===== config.mk =====
export PLATFORM = ihp-sg13g2
export DESIGN_NAME = wb_arbiter_flat
export DESIGN_NICKNAME = d
export VERILOG_FILES = /design/src/rtl/wb_arbiter_pkg.sv /design/src/rtl/wb_arbiter_if.sv /design/src/rtl/wb_arbiter_rr_arbiter.sv /design/src/rtl/wb_arbiter.sv /design/src/flat_wrapper.sv
export SDC_FILE = /design/constraint.sdc
export NUM_CORES = 1
export LEC_CHECK = 0
export BUFFER_PORTS_ARGS = -buffer_cell sg13g2_buf_2
export CORE_MARGIN = 17
export CORE_UTILIZATION = 45
export DETAILED_ROUTE_END_ITERATION = 12
export PLACE_DENSITY = 0.67
export SYNTH_ARGS = -nofsm -noshare
export SYNTH_HDL_FRONTEND = slang
export SYNTH_SLANG_ARGS = --single-unit

===== constraint.sdc =====
create_clock -name clk -period 1.8 [get_ports clk]
set_clock_uncertainty 0.05 [all_clocks]
set_input_delay 0 -clock clk [delete_from_list [all_inputs] [get_ports clk]]
set_output_delay 0 -clock clk [all_outputs]
set_load 0.1 [all_outputs]

===== src/rtl/wb_arbiter_pkg.sv =====
// Shared types for the writeback arbiter: request bundle, source indices
// and the round-robin index helper.
package wb_arbiter_pkg;

    localparam int WB_XLEN = 32;
    localparam int WB_NSRC = 4;

    localparam int WB_SRC_ALU = 0;
    localparam int WB_SRC_MUL = 1;
    localparam int WB_SRC_DIV = 2;
    localparam int WB_SRC_LSU = 3;

    typedef struct packed {
        logic               valid;
        logic [4:0]         rd_addr;
        logic [WB_XLEN-1:0] data;
        logic [WB_XLEN-1:0] tag;
        logic [31:0]        instr;
    } wb_req_t;

    // Index reached by stepping 'step' places past 'base', wrapping at n.
    function automatic int wb_rr_idx(input int base, input int step,
                                     input int n);
        return (base + step) % n;
    endfunction

endpackage


===== src/rtl/wb_arbiter_if.sv =====
// Writeback bus between the execution units and the arbiter.
// master: unit side (drives src_*), slave: arbiter side (drives wb_*, flags).
interface wb_arbiter_if
    import wb_arbiter_pkg::*;
#(
    parameter int XLEN = WB_XLEN,
    parameter int NSRC = WB_NSRC
);

    logic [NSRC-1:0]           src_valid;
    logic [NSRC-1:0][4:0]      src_rd_addr;
    logic [NSRC-1:0][XLEN-1:0] src_data;
    logic [NSRC-1:0][XLEN-1:0] src_instr_tag;
    logic [NSRC-1:0][31:0]     src_instr;
    logic [NSRC-1:0]           src_full;

    logic                      wb_rd_wr_en;
    logic [4:0]                wb_rd_addr;
    logic [XLEN-1:0]           wb_data;
    logic [XLEN-1:0]           instr_tag_out;
    logic [31:0]               instr_out;
    logic                      overflow_err;

    modport master (
        output src_valid,
        output src_rd_addr,
        output src_data,
        output src_instr_tag,
        output src_instr,
        input  src_full,
        input  wb_rd_wr_en,
        input  wb_rd_addr,
        input  wb_data,
        input  instr_tag_out,
        input  instr_out,
        input  overflow_err
    );

    modport slave (
        input  src_valid,
        input  src_rd_addr,
        input  src_data,
        input  src_instr_tag,
        input  src_instr,
        output src_full,
        output wb_rd_wr_en,
        output wb_rd_addr,
        output wb_data,
        output instr_tag_out,
        output instr_out,
        output overflow_err
    );

endinterface


===== src/rtl/wb_arbiter_rr_arbiter.sv =====
// Combinational round-robin picker. Ports: req (request bits), ptr (last
// winner), grant (one-hot), grant_idx (winner index), grant_vld (any winner).
module rr_arbiter
    import wb_arbiter_pkg::*;
#(
    parameter int NSRC = WB_NSRC,
    parameter int PW   = (NSRC > 1) ? $clog2(NSRC) : 1
) (
    input  logic [NSRC-1:0] req,
    input  logic [PW-1:0]   ptr,
    output logic [NSRC-1:0] grant,
    output logic [PW-1:0]   grant_idx,
    output logic            grant_vld
);

    logic [PW-1:0] idx;

    // Search starts one past the last winner, so the last winner is
    // visited last and every source waits at most NSRC-1 grants.
    always_comb begin
        grant     = '0;
        grant_idx = '0;
        grant_vld = 1'b0;
        idx       = '0;
        for (int k = 1; k <= NSRC; k++) begin
            idx = PW'(wb_rr_idx(int'(ptr), k, NSRC));
            if (!grant_vld && req[idx]) begin
                grant[idx] = 1'b1;
                grant_idx  = idx;
                grant_vld  = 1'b1;
            end
        end
    end

endmodule


===== src/rtl/wb_arbiter.sv =====
// Merges ALU/MUL/DIV/LSU writebacks onto one register-file write port.
// Ports: clk, rstn (async active-low), bus (wb_arbiter_if.slave).
module wb_arbiter
    import wb_arbiter_pkg::*;
#(
    parameter int XLEN = WB_XLEN,
    parameter int NSRC = WB_NSRC
) (
    input  logic         clk,
    input  logic         rstn,
    wb_arbiter_if.slave  bus
);

    localparam int PW = (NSRC > 1) ? $clog2(NSRC) : 1;

    wb_req_t         hold_q [NSRC];
    wb_req_t         live   [NSRC];
    wb_req_t         cand   [NSRC];
    wb_req_t         sel;
    logic [NSRC-1:0] hold_vld;
    logic [NSRC-1:0] cand_vld;
    logic [NSRC-1:0] grant;
    logic [PW-1:0]   gidx;
    logic            any;
    logic [PW-1:0]   rr_ptr;

    logic            en_q;
    logic [4:0]      addr_q;
    logic [XLEN-1:0] data_q;
    logic [XLEN-1:0] tag_q;
    logic [31:0]     instr_q;
    logic            ovf_q;

    // A buffered request always takes precedence over the live input of
    // the same source, so older results are written first.
    always_comb begin
        for (int i = 0; i < NSRC; i++) begin
            live[i]     = '{valid:   bus.src_valid[i],
                            rd_addr: bus.src_rd_addr[i],
                            data:    bus.src_data[i],
                            tag:     bus.src_instr_tag[i],
                            instr:   bus.src_instr[i]};
            cand[i]     = hold_q[i].valid ? hold_q[i] : live[i];
            cand_vld[i] = cand[i].valid;
            hold_vld[i] = hold_q[i].valid;
        end
    end

    rr_arbiter #(
        .NSRC (NSRC),
        .PW   (PW)
    ) u_rr (
        .req       (cand_vld),
        .ptr       (rr_ptr),
        .grant     (grant),
        .grant_idx (gidx),
        .grant_vld (any)
    );

    assign sel = cand[gidx];

    always_ff @(posedge clk or negedge rstn) begin
        if (!rstn) begin
            rr_ptr  <= PW'(NSRC - 1);
            en_q    <= 1'b0;
            addr_q  <= '0;
            data_q  <= '0;
            tag_q   <= '0;
            instr_q <= '0;
            ovf_q   <= 1'b0;
            for (int i = 0; i < NSRC; i++) begin
                hold_q[i] <= '0;
            end
        end else begin
            // x0 requests still win a slot and move the pointer,
            // but never raise the write enable.
            en_q <= any && (sel.rd_addr != 5'd0);
            if (any) begin
                rr_ptr  <= gidx;
                addr_q  <= sel.rd_addr;
                data_q  <= sel.data;
                tag_q   <= sel.tag;
                instr_q <= sel.instr;
            end

            // A live request arriving while its buffer is occupied is
            // dropped; the buffered one keeps its place.
            for (int i = 0; i < NSRC; i++) begin
                if (hold_q[i].valid) begin
                    if (grant[i]) begin
                        hold_q[i] <= '0;
                    end
                end else if (bus.src_valid[i] && !grant[i]) begin
                    hold_q[i] <= live[i];
                end
            end

            if (|(hold_vld & bus.src_valid)) begin
                ovf_q <= 1'b1;
            end
        end
    end

    assign bus.src_full      = hold_vld;
    assign bus.wb_rd_wr_en   = en_q;
    assign bus.wb_rd_addr    = addr_q;
    assign bus.wb_data       = data_q;
    assign bus.instr_tag_out = tag_q;
    assign bus.instr_out     = instr_q;
    assign bus.overflow_err  = ovf_q;

endmodule

===== src/flat_wrapper.sv =====
// flat-port wrapper written by rule: the top's interface ports become plain ports
module wb_arbiter_flat import wb_arbiter_pkg::*;
#(
    parameter int XLEN = WB_XLEN,
    parameter int NSRC = WB_NSRC
)
  (clk, rstn, bus_src_valid, bus_src_rd_addr, bus_src_data, bus_src_instr_tag, bus_src_instr, bus_src_full, bus_wb_rd_wr_en, bus_wb_rd_addr, bus_wb_data, bus_instr_tag_out, bus_instr_out, bus_overflow_err);
  wb_arbiter_if #(.XLEN(XLEN), .NSRC(NSRC)) bus_i ();
  input  logic clk;
  input  logic rstn;
  input wire logic [$bits(bus_i.src_valid)-1:0] bus_src_valid;
  input wire logic [$bits(bus_i.src_rd_addr)-1:0] bus_src_rd_addr;
  input wire logic [$bits(bus_i.src_data)-1:0] bus_src_data;
  input wire logic [$bits(bus_i.src_instr_tag)-1:0] bus_src_instr_tag;
  input wire logic [$bits(bus_i.src_instr)-1:0] bus_src_instr;
  output wire logic [$bits(bus_i.src_full)-1:0] bus_src_full;
  output wire logic [$bits(bus_i.wb_rd_wr_en)-1:0] bus_wb_rd_wr_en;
  output wire logic [$bits(bus_i.wb_rd_addr)-1:0] bus_wb_rd_addr;
  output wire logic [$bits(bus_i.wb_data)-1:0] bus_wb_data;
  output wire logic [$bits(bus_i.instr_tag_out)-1:0] bus_instr_tag_out;
  output wire logic [$bits(bus_i.instr_out)-1:0] bus_instr_out;
  output wire logic [$bits(bus_i.overflow_err)-1:0] bus_overflow_err;
  assign bus_i.src_valid = bus_src_valid;
  assign bus_i.src_rd_addr = bus_src_rd_addr;
  assign bus_i.src_data = bus_src_data;
  assign bus_i.src_instr_tag = bus_src_instr_tag;
  assign bus_i.src_instr = bus_src_instr;
  assign bus_src_full = bus_i.src_full;
  assign bus_wb_rd_wr_en = bus_i.wb_rd_wr_en;
  assign bus_wb_rd_addr = bus_i.wb_rd_addr;
  assign bus_wb_data = bus_i.wb_data;
  assign bus_instr_tag_out = bus_i.instr_tag_out;
  assign bus_instr_out = bus_i.instr_out;
  assign bus_overflow_err = bus_i.overflow_err;
  wb_arbiter #(.XLEN(XLEN), .NSRC(NSRC)) u_core (.clk(clk), .rstn(rstn), .bus(bus_i));
endmodule

==> impl_metrics.csv, run 1 <==
group,metric,value,unit
timing,period_share,103.4,%
placement,routabilityCongestion,0.5759,
timing,drv_fanout,1,
timing,fin_ws,-0.06134,ns
finish,layout-drive-gt1-share,19.45,%
global_route,grt_max_degree,17,
routing,drt_iter0_markers,2531,
routing,via_per_inst,6.848,
floorplanning,initial_core_util,45.53,%
timing,slew_headroom,85.97,%
synthesis,synth_fp_nets,3038,
finish,syn2layout_area_growth,41.41,%
synthesis,syn-cell-area,48590,um^2
setup_path,r2r_end,"u_core.bus.instr_tag_out[7]$_DFFE_PN0P_",
power_and_ir_drop,power.share.clock,18.3,%
power_and_ir_drop,switchingPower,21.59,mW
clock_tree,clk_path_buf_depth,3,
setup_path,start_kind,"flop",
setup_path,required,1.93,ns
setup_path,ff2ff_setup_slack,-0.06,ns
floorplanning,n_tap_cell,0,
global_route,grt_antenna_before_repair,0,
power_and_ir_drop,seq_power_share,38.5,%
setup_path,cp_max_fo,7,
placement,hpwl,109.1,mm
routing,antenna_left,0,
placement,placed_area,54240,um^2
floorplanning,fp.dieW,362.6,um
clock_tree,worst_setup_hold_path_clk_slew,0.03,ns
run_status,status,"finished with violations",
clock_tree,cts-root-buf,"buf_16",
synthesis,ys_warn_count,1,
finish,layout_commonest_cell,"buf_2",
floorplanning,die_h,362.6,um
power_and_ir_drop,power,64.47,mW
synthesis,synth_cell_types,25,
routing,vias,27950,
synthesis,ys_ff_latch,513,
floorplanning,dieArea,131500,um^2
timing,period_needed,1.861,ns
routing,drc,0,
finish,n_fill_cell,4735,
power_and_ir_drop,comb_power_share,43.2,%
routing,post_drt_wl_per_cell,39.23,um
clock_tree,clk_latency,0.35,ns
setup_path,setup.worst_path.class,"reg2reg",
synthesis,seq_area_frac_synth,51.74,%
setup_path,path_delay_family,"buffers and inverters",
timing,finalHoldViolations,0,
timing,worst_slew_pin_slew,0.3519,ns
finish,fin_util,64.38,%
routing,drt_pre_antenna_iters,5,
setup_path,cp-end-kind,"flop",
floorplanning,core_area,106700,um^2
clock_tree,cts.sinks,513,
finish,final_cell_area,68720,um^2
synthesis,synth_cells,2628,
min_path,hold_start,"bus_src_instr[80]",
setup_path,slowest_delay,0.28,ns
power_and_ir_drop,p_per_area,938.3,nW/um^2
power_and_ir_drop,p_int,42.88,mW
floorplanning,ios,517,
run,maxCapViolCount,0,
routing,metal4_length,17.99,mm
placement,io_buffers,516,
global_route,grt_pass1_wl,212.6,mm
floorplanning,std_cell_rows,86,
finish,n_antenna_cell,0,
setup_path,worstPathCellList,"buf_8, or2_1, a21oi_1, a21oi_2, buf_2, buf_8, buf_1, buf_1, mux4_1, o21ai_1",
clock_tree,numCtsBuffers,82,
clock_tree,h-tree-depth,4,
min_path,hp-class,"in2reg",
placement,placedCellCount,3380,
clock_tree,cts_tree,"done",
setup_path,crit_buf_inv,5,
timing,setup_violations,3,
routing,wl_metal2,78.57,mm
power_and_ir_drop,p_sw_share,33.49,%
setup_path,cp.arrival,1.99,ns
global_route,grt_pass1_vias,26070,
global_route,gr-total-overflow,0,
finish,final_cell_mix,"buf_2 (613), dlygate4sd3_1 (591), dfrbpq_1 (509)",
power_and_ir_drop,ir_worst_vdd,13.71,mV
timing,final_max_slew_viol_count,0,
setup_path,cpMaxStageDelayCell,"buf_1",
setup_path,r2r_cells,10,
routing,drt_wl_total,160.1,mm
power_and_ir_drop,p_leak,3088,nW
min_path,whs_path_depth,4,
synthesis,synth.avg_cell_area,18.49,um^2
global_route,grt_usage,14.19,%
finish,stdcell_count,4082,
timing,max_freq,537.2,MHz
finish,nets,4477,
min_path,min_to,"u_core.hold_q[118]$_DFFE_PN0P_",
setup_path,r2r-start,"u_core.bus.src_full[3]$_DFF_PN0_",
run_status,violations,"max-fanout violations, negative setup slack",
routing,metal3_length,63.43,mm
## worst max path at each step
stage                     slack [ns]                        startpoint  cells past startpoint                                        to
after floorplan                 0.35  u_core.bus.src_full[3]$_DFF_PN0_                     10   u_core.bus.instr_tag_out[0]$_DFFE_PN0P_
after global placement          0.02  u_core.bus.src_full[1]$_DFF_PN0_                      9             u_core.hold_q[88]$_DFFE_PN0P_
after detailed placement       -0.04  u_core.bus.src_full[3]$_DFF_PN0_                      9            u_core.hold_q[295]$_DFFE_PN0P_
after CTS                      0.002  u_core.bus.src_full[2]$_DFF_PN0_                      8  u_core.bus.instr_tag_out[10]$_DFFE_PN0P_
after global routing           -0.21  u_core.bus.src_full[3]$_DFF_PN0_                     10   u_core.bus.instr_tag_out[7]$_DFFE_PN0P_
final                          -0.06  u_core.bus.src_full[3]$_DFF_PN0_                     10   u_core.bus.instr_tag_out[7]$_DFFE_PN0P_
## what timing repair did
item / in CTS / in global routing
setup buffers: 6 / 6
endpoints found under the hold margin: 496 / 181
hold buffers: 410 / 181
gates resized for setup: 4 / 66
pin swaps: 0 / 6
setup endpoints to repair: 75 / 190
## worst register-to-register path, stage delays in order, from the launching register on
cell and delay, ns:
dfrbpq_2 0.21, buf_8 0.09, or2_1 0.10, a21oi_1 0.09, a21oi_2 0.09, buf_2 0.12
buf_8 0.08, buf_1 0.25, buf_1 0.28, mux4_1 0.18, o21ai_1 0.16
## per-layer routing
layer	global-route usage, %	share of wire [%]	vias up
Metal4	1.368	11	27
Metal5	0	0.084	-
Metal1	-	-	12490
Metal3	21.38	40	1897
Metal2	35.54	49	13540
## cells by family after synthesis
family          synth area share [%]
compound gates                 16.52
buf+inv                        11.46
flops                          51.74
simple gates                   6.111
mux                            14.17
## state kept, by name (all words and copies together) (netlist names), 2 cells and up
| register | flops |
|---|---|
| u_core.hold_q | 404 |
| u_core.bus.wb_rd_addr | 5 |
| u_core.bus.src_full | 4 |
| u_core.bus.instr_tag_out | 32 |
| u_core.rr_ptr | 2 |
| u_core.bus.wb_data | 32 |
| u_core.bus.instr_out | 32 |
## cell usage after synthesis (all sizes together)
cell	instances	share of area, %
dfrbpq	513	52
nand2b	26	0.49
o21ai	130	2.4
nand3b	1	0.026
inv	447	5.0
or2	2	0.037
mux2	243	9.1
nor4	5	0.16
nor2	14	0.22
nand2	65	0.97
buf	227	6.4
nand3	3	0.056
and4	3	0.090
nor2b	2	0.037
and2	216	4.0
mux4	65	5.1
a22oi	444	9.9
a21oi	222	4.2
## power groups by stage
stage	Clock [mW]	Combinational, mW	Sequential (mW)
2_1_floorplan	0	16.8	27.5
3_3_place_gp	0	25.2	24.5
3_5_place_dp	0	25.6	24.7
4_1_cts	11.6	26.4	24.6
5_1_grt	12.2	29.6	25.1
6_report	11.8	27.9	24.8
## cell type report
type                            count  area [um^2]  area share (%)
Sequential cell                   513        25140           36.58
Timing Repair Buffer             1582        18750           27.28
Clock inverter                      1        5.443        0.007921
Multi-Input combinational cell   1441        17940           26.11
Clock buffer                       98         4445           6.469
Inverter                          447         2439           3.549
## through the flow
stage	setup WS (ns)	hold WS, ns	setup TNS [ns]
floorplan	0.3483	0.04701	0
global placement	0.02320	0.1480	0
detailed placement	-0.03940	0.1527	-0.5887
CTS	0.001513	0.09781	0
global route	-0.2134	0.08270	-2.201
finish	-0.06134	0.1753	-0.09591
No activity file was read; power rests on OpenSTA's default activity.
==> run 2, diff against run 1 <==
- CELL_PAD_IN_SITES_DETAIL_PLACEMENT: default -> 0
- CELL_PAD_IN_SITES_GLOBAL_PLACEMENT: default -> 2
- CORE_UTILIZATION: 45 -> 35
- PLACE_DENSITY: 0.67 -> default
- PLACE_DENSITY_LB_ADDON: default -> 0.1
- clock period: 1.8 -> 1.6 ns (I/O delays scaled with it)
==> run 2 against run 1 <==
The run ends with max-fanout violations unresolved. Sequential power rose by 11%. Die area rose by 26%. Hold slack improved by 0.0053 ns. Global-route usage fell by 2.8 points. Maximum frequency rose by 16%. Clock power rose by 12%. Power rose by 15%. Routed wire length fell by 7.5%. Design area fell by 1.3%. Critical endpoint is now u_core.hold_q[195]$_DFFE_PN0P_. Largest cell class unchanged. Largest power group unchanged. Highest routed layer unchanged.
==> impl_metrics.csv, run 2 (same netlist as run 1, synthesis figures left out) <==
group,metric,value,unit
floorplanning,dieArea,165300,um^2
global_route,grt_max_degree,17,
timing,finalHoldViolations,0,
clock_tree,h-tree-depth,4,
setup_path,cp_max_fo,8,
timing,drv_fanout,2,
floorplanning,core_area,137800,um^2
clock_tree,clk_path_buf_depth,3,
floorplanning,fp.dieW,406.6,um
finish,layout-drive-gt1-share,22.40,%
floorplanning,initial_core_util,35.26,%
routing,antenna_left,0,
timing,worst_slew_pin_slew,0.3646,ns
finish,max_flop_register,"u_core.hold_q",
placement,io_buffers,516,
timing,final_max_slew_viol_count,0,
min_path,hp-class,"in2reg",
placement,placedCellCount,3424,
clock_tree,cts.sinks,513,
setup_path,slowest_delay,0.26,ns
clock_tree,cts-root-buf,"buf_16",
setup_path,crit_top_cell,"buf_16",
floorplanning,die_h,406.6,um
timing,setup_tns,0,ns
run_status,status,"finished with violations",
finish,final_cell_mix,"buf_2 (636), dfrbpq_1 (508), inv_1 (445)",
global_route,grt_antenna_before_repair,0,
routing,wl_metal2,76.18,mm
routing,post_drt_wl_per_cell,37.29,um
setup_path,required,1.77,ns
finish,layout_commonest_cell,"buf_2",
placement,hpwl,117.8,mm
run_status,violations,"max-fanout violations",
finish,largest_reg_flops,404,
global_route,grt_usage,11.37,%
power_and_ir_drop,p_per_area,1092,nW/um^2
run,maxCapViolCount,0,
global_route,grt_pass1_vias,25910,
placement,pre_cts_slack,-0.1962,ns
power_and_ir_drop,p_leak,4954,nW
routing,drt_wl_total,148.1,mm
floorplanning,std_cell_rows,98,
setup_path,setup.worst_path.class,"reg2reg",
setup_path,worstPathCellList,"buf_8, nor4_2, nor2_1, a21oi_2, mux2_2, buf_16, buf_16, buf_16, a22oi_1, inv_1",
timing,fin_ws,0.001286,ns
clock_tree,cts_tree,"done",
timing,max_freq,625.5,MHz
routing,metal4_length,4.687,mm
clock_tree,numCtsBuffers,82,
routing,metal3_length,67.22,mm
clock_tree,worst_setup_hold_path_clk_slew,0.03,ns
setup_path,cp.arrival,1.77,ns
routing,drt_pre_antenna_iters,5,
floorplanning,ios,517,
placement,routabilityCongestion,0.5448,
finish,syn2layout_area_growth,39.61,%
finish,fin_util,49.23,%
global_route,grt_pass1_wl,211.8,mm
timing,rsz0062_at_grt,"yes",
power_and_ir_drop,ir_worst_vdd,19.04,mV
timing,period_needed,1.599,ns
global_route,gr-total-overflow,0,
clock_tree,clk_latency,0.34,ns
routing,vias,24320,
setup_path,cpMaxStageDelayCell,"mux2_2",
finish,stdcell_count,3973,
timing,slew_headroom,85.46,%
timing,period_share,99.92,%
setup_path,crit_buf_inv,5,
routing,via_per_inst,6.120,
floorplanning,n_tap_cell,0,
setup_path,cp-end-kind,"flop",
setup_path,ff2ff_setup_slack,0.001,ns
setup_path,path_delay_family,"buffers and inverters",
timing,setup_violations,0,
setup_path,start_kind,"flop",
finish,nets,4364,
routing,drt_iter0_markers,1301,
routing,drc,0,
run 2: changes by cell type in the layout (fill, tap and decap cells not counted), sizes merged:
| cell | previous run | this run |
|---|---|---|
| antennanp | 0 | 4 |
| buf | 1089 | 1157 |
| dlygate4sd3 | 591 | 410 |
run 2: per-layer routing:
metal   up-vias  part of all wire (%)  global-route usage (%)
Metal3      521                    45                   18.87
Metal1    12260                     -                       -
Metal2    11530                    51                   27.08
Metal5        -                 0.038                       0
Metal4        7                   3.2                  0.2829
run 2: final cells by class:
type	instances	area, um^2
fill	7823	69960
sequential	513	25140
multi-input combinational	1441	17930
timing repair buffer	1469	17860
clock buffer	98	4445
inverter	447	2439
antenna	4	21.77
clock inverter	1	5.443
run 2: tightest hold or removal path, stage by stage:
cell and delay, ns:
dlygate4sd3_1 0.35, buf_2 0.08, a22oi_1 0.06, inv_1 0.03
run 2: final timing paths:
path,from,endpoint,cells past startpoint
worst max-delay path,u_core.bus.src_full[1]$_DFF_PN0_,u_core.hold_q[195]$_DFFE_PN0P_,10
worst min-delay path,bus_src_instr_tag[31],u_core.hold_q[369]$_DFFE_PN0P_,4
worst max register to register,u_core.bus.src_full[1]$_DFF_PN0_,u_core.hold_q[195]$_DFFE_PN0P_,10
worst min register to register,u_core.bus.instr_tag_out[23]$_DFFE_PN0P_,u_core.bus.instr_tag_out[23]$_DFFE_PN0P_,2
max in group asynchronous,rstn,u_core.hold_q[320]$_DFFE_PN0P_,7
min in group asynchronous,rstn,u_core.hold_q[147]$_DFFE_PN0P_,2
run 2: metrics by stage:
step	hold WS [ns]	area [um^2]	power (mW)
global placement	0.1513	55440	58.23
floorplan	0.04701	48590	49.81
global route	0.1158	67820	77.60
detailed placement	0.1539	55450	58.65
finish	0.1806	67840	74.09
CTS	0.09676	66730	72.77
run 2: power by group:
part / internal [mW] / switching (mW)
sequential: 25.7 / 1.90
combinational: 15.8 / 17.4
clock: 8.89 / 4.35
total: 50.4 / 23.7
run 2: repair_timing:
action                                  in CTS  in global routing
resized for setup                           20                116
hold buffers                               410                  0
pin swaps                                    3                 57
setup buffers                                4                 34
endpoints found under the setup margin     214                380
endpoints found under the hold margin      501                  0
